[src/rtl/chess_pkg.sv]
// Shared chess types: piece encoding, colours, executor states and the
// reset value of every board square.
package chess_pkg;

    typedef enum logic [2:0] {
        NONE   = 3'd0,
        PAWN   = 3'd1,
        KNIGHT = 3'd2,
        BISHOP = 3'd3,
        ROOK   = 3'd4,
        QUEEN  = 3'd5,
        KING   = 3'd6
    } kind_t;

    typedef struct packed {
        kind_t kind;
        logic  black;
        logic  occ;
    } piece_t;

    localparam logic   WHITE = 1'b0;
    localparam logic   BLACK = 1'b1;
    localparam piece_t EMPTY = '0;

    typedef enum logic [2:0] {
        IDLE,
        QUERY,
        PICK_DST,
        WRITE_DST,
        CLEAR_SRC,
        OVER
    } state_t;

    function automatic piece_t start_piece(
        input logic [2:0] row,
        input logic [2:0] col
    );
        piece_t p;
        kind_t  back;
        case (col)
            3'd0, 3'd7: back = ROOK;
            3'd1, 3'd6: back = KNIGHT;
            3'd2, 3'd5: back = BISHOP;
            3'd3:       back = QUEEN;
            default:    back = KING;
        endcase
        p = EMPTY;
        if (row == 3'd0 || row == 3'd7) begin
            p.kind = back;
            p.occ  = 1'b1;
        end else if (row == 3'd1 || row == 3'd6) begin
            p.kind = PAWN;
            p.occ  = 1'b1;
        end
        // Rows 0..3 belong to black.
        if (p.occ)
            p.black = (row[2] == 1'b0) ? BLACK : WHITE;
        return p;
    endfunction

endpackage

[src/rtl/move_executor_board_ram.sv]
// 64-entry board register file: async reset to the start position,
// one write port, a combinational lookup and a registered renderer read.
module board_ram
    import chess_pkg::*;
(
    input  logic       clk,
    input  logic       reset,
    input  logic       we,
    input  logic [5:0] waddr,
    input  piece_t     wdata,
    input  logic [5:0] faddr,
    output piece_t     fdata,
    input  logic [5:0] raddr,
    output piece_t     rdata
);

    piece_t mem [64];

    always_ff @(posedge clk or posedge reset) begin
        if (reset) begin
            for (int i = 0; i < 64; i++)
                mem[i] <= start_piece(i[5:3], i[2:0]);
            rdata <= EMPTY;
        end else begin
            if (we)
                mem[waddr] <= wdata;
            rdata <= mem[raddr];
        end
    end

    assign fdata = mem[faddr];

endmodule

[src/rtl/move_executor.sv]
// Board owner: turns cursor selections into committed moves, queries the
// legal-move generator and serves the renderer.
module move_executor
    import chess_pkg::*;
#(
    parameter int QUERY_TIMEOUT = 255,
    parameter int MOVE_CNT_W    = 10
) (
    input  logic                  clk,
    input  logic                  reset,
    input  logic [2:0]            cur_row,
    input  logic [2:0]            cur_col,
    input  logic                  select,
    input  logic                  cancel,
    input  logic [63:0]           legal_mask,
    input  logic                  legal_valid,
    output logic [2:0]            src_row,
    output logic [2:0]            src_col,
    output logic                  src_valid,
    input  logic [2:0]            rd_row,
    input  logic [2:0]            rd_col,
    output logic [4:0]            rd_piece,
    output logic                  turn,
    output logic                  sel_active,
    output logic                  move_done,
    output logic                  illegal,
    output logic                  game_over,
    output logic [MOVE_CNT_W-1:0] move_count
);

    localparam logic [7:0] TO_LAST = 8'(QUERY_TIMEOUT - 1);

    state_t     state, state_n;
    piece_t     cur_piece, src_piece, wdata, rd_data;
    logic [5:0] cur_idx, src_idx, dst_idx, waddr;
    logic [63:0] mask;
    logic [7:0] timer;
    logic       dst_king;
    logic       we, latch_src, latch_dst, take_mask, timer_inc;
    logic       illegal_n, done_n, capture_king;
    logic       own, on_src, promote;

    board_ram u_board (
        .clk   (clk),
        .reset (reset),
        .we    (we),
        .waddr (waddr),
        .wdata (wdata),
        .faddr (cur_idx),
        .fdata (cur_piece),
        .raddr ({rd_row, rd_col}),
        .rdata (rd_data)
    );

    assign cur_idx = {cur_row, cur_col};
    assign own     = cur_piece.occ && (cur_piece.black == turn);
    assign on_src  = (cur_idx == src_idx);
    // A pawn reaching the far rank becomes a queen.
    assign promote = (src_piece.kind == PAWN) &&
                     ((!src_piece.black && dst_idx[5:3] == 3'd0) ||
                      ( src_piece.black && dst_idx[5:3] == 3'd7));

    always_comb begin
        state_n      = state;
        we           = 1'b0;
        waddr        = dst_idx;
        wdata        = EMPTY;
        latch_src    = 1'b0;
        latch_dst    = 1'b0;
        take_mask    = 1'b0;
        timer_inc    = 1'b0;
        illegal_n    = 1'b0;
        done_n       = 1'b0;
        capture_king = 1'b0;
        unique case (state)
            IDLE: begin
                if (select) begin
                    if (own) begin
                        latch_src = 1'b1;
                        state_n   = QUERY;
                    end else begin
                        illegal_n = 1'b1;
                    end
                end
            end
            QUERY: begin
                if (legal_valid) begin
                    take_mask = 1'b1;
                    state_n   = PICK_DST;
                end else if (timer == TO_LAST) begin
                    illegal_n = 1'b1;
                    state_n   = IDLE;
                end else begin
                    timer_inc = 1'b1;
                end
            end
            PICK_DST: begin
                if (cancel) begin
                    state_n = IDLE;
                end else if (select) begin
                    if (on_src) begin
                        state_n = IDLE;
                    end else if (own) begin
                        latch_src = 1'b1;
                        state_n   = QUERY;
                    end else if (mask[cur_idx]) begin
                        latch_dst = 1'b1;
                        state_n   = WRITE_DST;
                    end else begin
                        illegal_n = 1'b1;
                    end
                end
            end
            WRITE_DST: begin
                we           = 1'b1;
                waddr        = dst_idx;
                wdata        = src_piece;
                if (promote)
                    wdata.kind = QUEEN;
                capture_king = dst_king;
                state_n      = CLEAR_SRC;
            end
            CLEAR_SRC: begin
                we      = 1'b1;
                waddr   = src_idx;
                wdata   = EMPTY;
                done_n  = 1'b1;
                state_n = game_over ? OVER : IDLE;
            end
            OVER: begin
                state_n = OVER;
            end
            default: begin
                state_n = IDLE;
            end
        endcase
    end

    always_ff @(posedge clk or posedge reset) begin
        if (reset)
            state <= IDLE;
        else
            state <= state_n;
    end

    always_ff @(posedge clk or posedge reset) begin
        if (reset) begin
            src_idx    <= '0;
            src_piece  <= EMPTY;
            dst_idx    <= '0;
            dst_king   <= 1'b0;
            mask       <= '0;
            timer      <= '0;
            turn       <= WHITE;
            game_over  <= 1'b0;
            move_count <= '0;
            illegal    <= 1'b0;
            move_done  <= 1'b0;
        end else begin
            if (latch_src) begin
                src_idx   <= cur_idx;
                src_piece <= cur_piece;
                timer     <= '0;
            end
            if (timer_inc)
                timer <= timer + 8'd1;
            if (take_mask)
                mask <= legal_mask;
            if (latch_dst) begin
                dst_idx  <= cur_idx;
                dst_king <= cur_piece.occ && (cur_piece.kind == KING);
            end
            if (capture_king)
                game_over <= 1'b1;
            if (done_n) begin
                turn <= ~turn;
                if (move_count != '1)
                    move_count <= move_count + MOVE_CNT_W'(1);
            end
            illegal   <= illegal_n;
            move_done <= done_n;
        end
    end

    assign src_row    = src_idx[5:3];
    assign src_col    = src_idx[2:0];
    assign src_valid  = (state == QUERY);
    assign sel_active = (state == PICK_DST);
    assign rd_piece   = rd_data;

endmodule

[config.mk]
export PLATFORM = ihp-sg13g2
export DESIGN_NAME = move_executor
export DESIGN_NICKNAME = d
export VERILOG_FILES = /design/src/rtl/chess_pkg.sv /design/src/rtl/move_executor_board_ram.sv /design/src/rtl/move_executor.sv
export SDC_FILE = /design/constraint.sdc
export NUM_CORES = 1
export LEC_CHECK = 0
export ABC_AREA = 0
export BUFFER_PORTS_ARGS = -buffer_cell sg13g2_buf_2
export CORE_ASPECT_RATIO = 1.4
export CORE_MARGIN = 25
export CORE_UTILIZATION = 50
export CTS_BUF_LIST = sg13g2_buf_4 sg13g2_buf_8 sg13g2_buf_16
export CTS_CLUSTER_SIZE = 5
export DETAILED_ROUTE_END_ITERATION = 8
export GPL_TIMING_DRIVEN = 1
export MAX_ROUTING_LAYER = Metal4
export PLACE_DENSITY = 0.65
export SLEW_MARGIN = 15
export SYNTH_ARGS = -nofsm -noshare
export SYNTH_HDL_FRONTEND = slang
export SYNTH_SLANG_ARGS = --single-unit
[constraint.sdc]
create_clock -name clk -period 28.9 [get_ports clk]
set_input_delay 5.78 -clock clk [delete_from_list [all_inputs] [get_ports clk]]
set_output_delay 5.78 -clock clk [all_outputs]
set_load 0.03 [all_outputs]
==> results of run 1 <==
## through the flow
step / cell area [um^2] / cells / total power, mW
6_report: 47800 / 2234 / 2.05
5_1_grt: 47800 / 2234 / 2.10
4_1_cts: 47800 / 2234 / 2.05
3_5_place_dp: 42700 / 2120 / 1.25
3_3_place_gp: 42700 / 2120 / 1.25
2_1_floorplan: 42500 / 1974 / 1.21
## flip-flops by register name, indices dropped and copies added, names as in the netlist
register and flops:
u_board.rdata 5, mask 64, move_count 10, game_over 1, dst_king 1, dst_idx 6
turn 1, src_idx 6, state 3, move_done 1, illegal 1, timer 8
u_board.mem 320, src_piece 5
## layer usage
metal	GRT usage, %	vias up
Metal5	-	-
Metal1	-	8091
Metal3	15.6	574
Metal2	26.2	8312
Metal4	0.607	0
## final cells by class
type                       count  area, um^2
multi-input combinational   1265       18300
clock buffer                 114        5150
inverter                      50         287
timing repair buffer         373        2900
sequential                   432       21200
fill                        4095       35800
## synthesized netlist by cell type
cell,n
nor3_2,1
buf_2,62
mux2_2,1
buf_16,6
nor4_1,5
or2_1,72
a221oi_1,2
inv_1,48
a21oi_2,2
nand2b_1,23
xor2_1,6
nand2_1,304
mux4_1,196
a21oi_1,24
and4_1,2
a21o_1,15
nor3_1,19
buf_8,16
nor4_2,1
nand4_1,9
inv_2,1
nor2_2,1
or4_1,1
nand2_2,1
dfrbpq_1,432
buf_1,82
xnor2_1,12
nand3b_1,4
or3_1,4
nor2_1,40
nor2b_1,15
mux2_1,164
buf_4,61
inv_8,1
and2_1,25
a22oi_1,21
nand3_1,15
o21ai_1,280
## worst max-delay path, stage by stage
cell,delay (ns)
buf_2,0.13
buf_1,0.34
buf_1,0.34
buf_1,0.28
mux4_1,0.30
a22oi_1,0.10
nand2_1,0.10
xnor2_1,0.09
a22oi_1,0.10
nand2_2,0.08
nand4_1,0.36
buf_1,0.26
buf_1,0.18
a21o_1,0.13
## kinds of logic after synthesis
group,count (synthesis),share of synthesized area [%]
AOI/OAI and AO/OA,344,7.61
and+or+nand+nor,542,10.3
muxes,361,24.6
DFF,432,49.8
buffers and inverters,277,7.01
xor gates and xnor gates,18,0.615
## where the power goes
part / total [mW] / switching, mW / internal, mW
clock network: 0.792 / 0.223 / 0.568
registers: 0.993 / 0.0471 / 0.945
logic: 0.260 / 0.129 / 0.131
## path summary, 6_finish.rpt
| path | cells after the start | to | from | slack [ns] |
|---|---|---|---|---|
| setup / recovery | 14 | timer[0]$_DFFE_PP0P_ | cur_col[2] | 20.51 |
| hold / removal | 2 | u_board.mem[319]$_DFFE_PP1P_ | u_board.mem[319]$_DFFE_PP1P_ | 0.28 |
| setup reg to reg | 9 | timer[0]$_DFFE_PP0P_ | u_board.mem[255]$_DFFE_PP1P_ | 26.50 |
| hold reg to reg | 2 | u_board.mem[319]$_DFFE_PP1P_ | u_board.mem[319]$_DFFE_PP1P_ | 0.28 |
| max in group asynchronous | 7 | move_count[3]$_DFFE_PP0P_ | reset | 21.83 |
| min in group asynchronous | 3 | u_board.mem[176]$_DFFE_PP0P_ | reset | 6.00 |
==> results.yml, run 1 <==
run_status:
  status: "finished with violations"
  violations: "max-fanout violations"
global_route:
  overflow: 0
  grt_pass1_wl_um: 138000
  grt_max_degree: 17
  antenna_found_initial: 0
  groute.usage.overall_pct: 14.3
  grt_pass1_vias: 17264
final_layout:
  final_common_cell: "dfrbpq_1"
  nNetsFinal: 2307
  n_antenna_cell: 0
  mostFrequentLayoutCells: "432 x dfrbpq_1, 304 x nand2_1, 280 x o21ai_1"
  drive_gt1_share_pct: 10.3
  final_util_pct: 57.2
  syn_to_final_growth_pct: 12.6
timing:
  fin_crit_sh_pct: 29.0
  slew_viol_final: 0
  worst_slack_ns: 20.51
  hold_slack_ns: 0.284
  drv_fanout: 1
  fin_crit_ns: 8.39
  rsz0062_at_grt: "false"
  finalSetupViolations: 0
  fin_worst_skew_ns: 0.0293
  max_freq_mhz: 119
  setup_tns_ns: 0
  hold_viol: 0
  tightest_slew_ns: 0.685
  timing.slew.headroom_pct: 72.7
setup_path:
  worstPathArrival_ns: 8.59
  critPathRequiredTime_ns: 29.10
  worst_setup_path_start_kind: "input port"
  critPathKind: "input port to flip-flop"
  end_kind: "flip-flop"
  crit_fanout: 8
die:
  die_h_um: 395
  start_util_pct: 50.8
  rows: 90
  ioPinCount: 108
  core_area_um2: 83600
  dieArea_um2: 117000
  taps: 0
  die_w_um: 296
clock_network:
  cts_resized: 0
  clk_path_buf_depth: 3
  cts_buffers: 104
  cts_tree: "built"
  hold_buffers: 0
  clock_latency_ns: 0.34
  htree_levels: 4
  clk_pin_slew_ns: 0.02
  clkSinkCount: 432
  cts_setup_buffers: 0
  clockRootBuffer: "buf_16"
routing:
  drc: 0
  first_pass_iters: 5
  wl_um: 93400
  ant_nets: 0
  vias: 16977
  routedWlPerCell_um: 41.8
  via_per_inst: 7.60
  routed-wl-metal3_um: 40100
  drt_iter0_markers: 1083
  wl_metal4_um: 5790
  routed.top_layer: "Metal4"
  wl_metal2_um: 47400
placed_design:
  routabilityCongestion: 0.652
  dpl.hpwl_um: 71400
  port_buffers: 107
  pre_cts_slack_ns: 20.25
synthesis:
  synth.cell_area_um2: 42500
  syn_avg_cell_area_um2: 21.5
  syn_nets: 2055
  yosys_warnings: 1
  synth_top_area_share_pct: 49.8
  ys_seq_area_share_pct: 49.8
  synth_seq_cells: 432
  ys_top_cells_by_area: "dfrbpq_1 50%, mux4_1 18%, mux2_1 7.0%"
  ys_types: 38
  synthCells: 1974
  yosysTopAreaCell: "dfrbpq_1"
worst_hold_path:
  hold_class: "flip-flop to flip-flop"
power:
  p_leak_nw: 2610
  vdd_drop_max_v: 0.000740
  p_per_area_nw_per_um2: 42.7
job:
  maxCapViolCount: 0
Note: power is estimated with default switching activity, not from simulation.
==> run 2, diff against run 1 <==
Settings changed: PLACE_DENSITY 0.65 to 0.68.
Clock period 28.9 ns to 7.1 ns, I/O delays scaled along.
==> results.yml, run 2 (synthesized netlist as in run 1, its figures left out) <==
routing:
  routedWlPerCell_um: 40.9
  wl_um: 91300
  vias: 17045
  ant_nets: 0
  via_per_inst: 7.63
  drt_iter0_markers: 1166
  drc: 0
  first_pass_iters: 5
timing:
  drv_fanout: 1
  hold_viol: 0
  max_freq_mhz: 235
  fin_crit_ns: 4.25
  slew_viol_final: 0
  fin_worst_skew_ns: 0.00748
  fin_crit_sh_pct: 59.9
  tightest_slew_ns: 0.690
  timing.slew.headroom_pct: 72.5
  setup_tns_ns: 0
  worst_slack_ns: 2.85
  finalSetupViolations: 0
  rsz0062_at_grt: "false"
job:
  maxCapViolCount: 0
die:
  rows: 90
  core_area_um2: 83600
  dieArea_um2: 117000
  start_util_pct: 50.8
  die_w_um: 296
  die_h_um: 395
  ioPinCount: 108
  taps: 0
placed_design:
  pre_cts_slack_ns: 2.51
  dpl.hpwl_um: 69200
  port_buffers: 107
  place_inst: 2121
  routabilityCongestion: 0.652
power:
  finalPower_mw: 8.32
  p_per_area_nw_per_um2: 174
  p_leak_nw: 2610
  vdd_drop_max_v: 0.00242
run_status:
  status: "finished with violations"
  violations: "max-fanout violations"
clock_network:
  cts_resized: 0
  clkSinkCount: 432
  cts_buffers: 104
  clockRootBuffer: "buf_16"
  cts_tree: "built"
  clk_pin_slew_ns: 0.02
  cts_setup_buffers: 0
  htree_levels: 4
  clk_path_buf_depth: 3
  hold_buffers: 0
  clock_latency_ns: 0.33
setup_path:
  worst_setup_path_start_kind: "input port"
  critPathKind: "input port to flip-flop"
  end_kind: "flip-flop"
  crit_fanout: 8
  worstPathArrival_ns: 4.46
  critPathRequiredTime_ns: 7.30
final_layout:
  final_cells: 2235
  n_antenna_cell: 0
  largest_register_ffs: 320
  drive_gt1_share_pct: 10.3
  syn_to_final_growth_pct: 12.6
  fillers: 4089
  mostFrequentLayoutCells: "432 x dfrbpq_1, 304 x nand2_1, 280 x o21ai_1"
  regMostFlops: "u_board.mem"
  nNetsFinal: 2308
  reg.largest.list: "u_board.mem x320, mask x64, move_count x10"
  final_common_cell: "dfrbpq_1"
  final_util_pct: 57.2
global_route:
  overflow: 0
  grt_pass1_wl_um: 136000
  antenna_found_initial: 0
  grt_max_degree: 17
  groute.usage.overall_pct: 13.9
  grt_pass1_vias: 17240
worst_hold_path:
  hold_class: "flip-flop to flip-flop"
-- run 2: cell types whose count changed in the layout (fill, tap and decap cells not counted) --
cell	change
inv_1	-1
buf_1	+1
inv_2	+1
-- run 2: cell type report --
| type | count | area, um^2 | share of cell area [%] |
|---|---|---|---|
| sequential | 432 | 21200 | 44.2 |
| timing repair buffer | 374 | 2910 | 6.08 |
| clock buffer | 114 | 5150 | 10.8 |
| multi-input combinational | 1265 | 18300 | 38.3 |
| inverter | 50 | 288 | 0.603 |
-- run 2: metal layers --
layer,wire length [um],vias to the layer above,GRT usage [%]
Metal5,0,-,-
Metal4,4330,0,0.534
Metal3,38200,536,14.7
Metal2,48800,8404,26.4
Metal1,-,8105,-
-- run 2: worst paths after layout --
| kind | start | to | slack (ns) | depth (start not counted) |
|---|---|---|---|---|
| worst max-delay path | cur_col[2] | timer[0]$_DFFE_PP0P_ | 2.85 | 14 |
| worst min-delay path | u_board.mem[284]$_DFFE_PP1P_ | u_board.mem[284]$_DFFE_PP1P_ | 0.28 | 2 |
| worst max register to register | u_board.mem[230]$_DFFE_PP0P_ | timer[0]$_DFFE_PP0P_ | 4.68 | 9 |
| worst min register to register | u_board.mem[284]$_DFFE_PP1P_ | u_board.mem[284]$_DFFE_PP1P_ | 0.28 | 2 |
| max in group asynchronous | reset | u_board.mem[12]$_DFFE_PP1P_ | 4.23 | 8 |
| min in group asynchronous | reset | u_board.mem[299]$_DFFE_PP1P_ | 1.38 | 2 |
-- run 2: through the flow --
stage               hold WS [ns]  instance area [um^2]
floorplan                  0.263                 42500
global placement           0.275                 42700
detailed placement         0.276                 42700
CTS                        0.283                 47900
global route               0.298                 47900
finish                     0.282                 47900
-- run 2: report_power, final --
part	internal (mW)	switching, mW
sequential	3.85	0.189
combinational	0.533	0.523
clock	2.31	0.912
-- run 2: worst max-delay path, cell delays in order --
cell     delay (ns)
buf_2          0.10
buf_1          0.22
buf_1          0.27
buf_1          0.24
buf_1          0.21
mux4_1         0.17
nor2b_1        0.06
or3_1          0.11
nand4_1        0.24
o21ai_1        0.34
nand4_1        0.50
buf_1          0.25
buf_1          0.18
a21o_1         0.14
==> run 3, diff against run 2 <==
Clock period 7.1 ns to 3.4 ns, I/O delays scaled along.
==> results.yml, run 3 (synthesized netlist as in run 1, its figures left out) <==
final_layout:
  regMostFlops: "u_board.mem"
  final_util_pct: 57.4
  nNetsFinal: 2325
  n_antenna_cell: 0
  reg.largest.list: "u_board.mem x320, mask x64, move_count x10"
  syn_to_final_growth_pct: 13.0
  mostFrequentLayoutCells: "432 x dfrbpq_1, 304 x nand2_1, 280 x o21ai_1"
  final_common_cell: "dfrbpq_1"
  largest_register_ffs: 320
  drive_gt1_share_pct: 11.0
job:
  maxCapViolCount: 0
timing:
  fin_crit_ns: 2.68
  hold_viol: 0
  tightest_slew_ns: 0.619
  worst_slack_ns: 0.717
  hold_slack_ns: 0.284
  fin_worst_skew_ns: 0.00952
  max_freq_mhz: 373
  setup_tns_ns: 0
  rsz0062_at_grt: "false"
  fin_crit_sh_pct: 78.9
  slew_viol_final: 0
  finalSetupViolations: 0
  timing.slew.headroom_pct: 75.3
  drv_fanout: 1
setup_path:
  cpPeakStageDelay_ns: 0.28
  cpMostUsedCell: "buf_1"
  worstPathCellList: "buf_2 > buf_1 > buf_2 > mux4_1 > a22oi_1 > and2_1 > xor2_1 > a22oi_1 > nand2_2 > nand4_1 > buf_1 > buf_1 > mux2_1"
  critPathRequiredTime_ns: 3.61
  end_kind: "flip-flop"
  critPathSlowestCell: "buf_1"
  worstReg2RegStart: "state[1]$_DFFE_PP0P_"
  worst_setup_path_start_kind: "input port"
  r2r_end: "u_board.mem[194]$_DFFE_PP0P_"
  rrSetupSlack_ns: 1.12
  worstRegToRegCells: 11
  crit_fanout: 8
  worstPathArrival_ns: 2.89
  critPathKind: "input port to flip-flop"
routing:
  routedWlPerCell_um: 41.0
  drc: 0
  wl_um: 92400
  drt_iter0_markers: 1149
  vias: 17143
  wl_metal2_um: 48700
  first_pass_iters: 5
  routed-wl-metal3_um: 38500
  via_per_inst: 7.61
  ant_nets: 0
  wl_metal4_um: 5130
clock_network:
  cts_setup_buffers: 0
  clk_pin_slew_ns: 0.02
  clkSinkCount: 432
  clk_path_buf_depth: 3
  clock_latency_ns: 0.33
  cts_resized: 0
  hold_buffers: 0
  cts_buffers: 104
  htree_levels: 4
  clockRootBuffer: "buf_16"
  cts_tree: "built"
placed_design:
  dpl.hpwl_um: 71300
  port_buffers: 107
  routabilityCongestion: 0.660
  pre_cts_slack_ns: 0.456
die:
  die_h_um: 395
  rows: 90
  ioPinCount: 108
  taps: 0
  dieArea_um2: 117000
  core_area_um2: 83600
  die_w_um: 296
  start_util_pct: 50.8
worst_hold_path:
  hold_end: "u_board.mem[39]$_DFFE_PP1P_"
  min_path_cells: 2
  hold_class: "flip-flop to flip-flop"
  hp-start: "u_board.mem[39]$_DFFE_PP1P_"
power:
  p_leak_nw: 2610
  vdd_drop_max_v: 0.00427
  p_per_area_nw_per_um2: 362
global_route:
  overflow: 0
  grt_pass1_wl_um: 137000
  grt_pass1_vias: 17356
  groute.usage.overall_pct: 14.1
  antenna_found_initial: 0
  grt_max_degree: 17
run_status:
  status: "finished with violations"
  violations: "max-fanout violations"
==> run 3: area by class of cell <==
type / count / area, um^2
flip-flops and latches: 432 / 21200
fillers: 4034 / 35600
repair buffers: 391 / 3070
multi-input cells: 1265 / 18300
inverters: 50 / 292
clock buffers: 114 / 5150
==> run 3: worst max-delay path by stage <==
| stage | startpoint | to | slack [ns] |
|---|---|---|---|
| detailed placement | cur_col[2] | src_piece[3]$_DFFE_PP0P_ | 0.46 |
| global route | cur_col[2] | timer[6]$_DFFE_PP0P_ | 0.63 |
| floorplan | reset | dst_idx[0]$_DFFE_PP0P_ | 0.65 |
| global placement | cur_col[2] | src_piece[4]$_DFFE_PP0P_ | 0.49 |
| finish | cur_col[2] | src_piece[3]$_DFFE_PP0P_ | 0.72 |
| CTS | cur_col[2] | src_piece[3]$_DFFE_PP0P_ | 0.80 |
==> run 3: where the power goes <==
group,internal (mW),switching [mW]
logic,1.12,1.11
clock network,4.83,1.90
registers,8.04,0.393
total,14.0,3.39
==> run 3: critical path: cells and delay by family <==
family          cells  cell delay, ns
buf+inv             5            1.07
xor+xnor            1            0.09
compound gates      2            0.25
simple gates        3            0.36
mux                 2            0.45
==> run 3: metal layers <==
metal | vias to the layer above | share of wire, % | GRT usage [%]
Metal1 | 8140 | - | -
Metal2 | 8431 | 53 | 26.8
Metal3 | 572 | 42 | 14.9
Metal4 | 0 | 5.5 | 0.508
Metal5 | - | 0 | -
==> run 3: stage by stage <==
step / cell area, um^2 / power, mW / instances
after CTS: 48000 / 17.4 / 2252
after global placement: 42900 / 10.6 / 2138
after detailed placement: 42900 / 10.7 / 2138
after floorplan: 42500 / 10.1 / 1974
final: 48000 / 17.4 / 2252
after global routing: 48000 / 17.8 / 2252
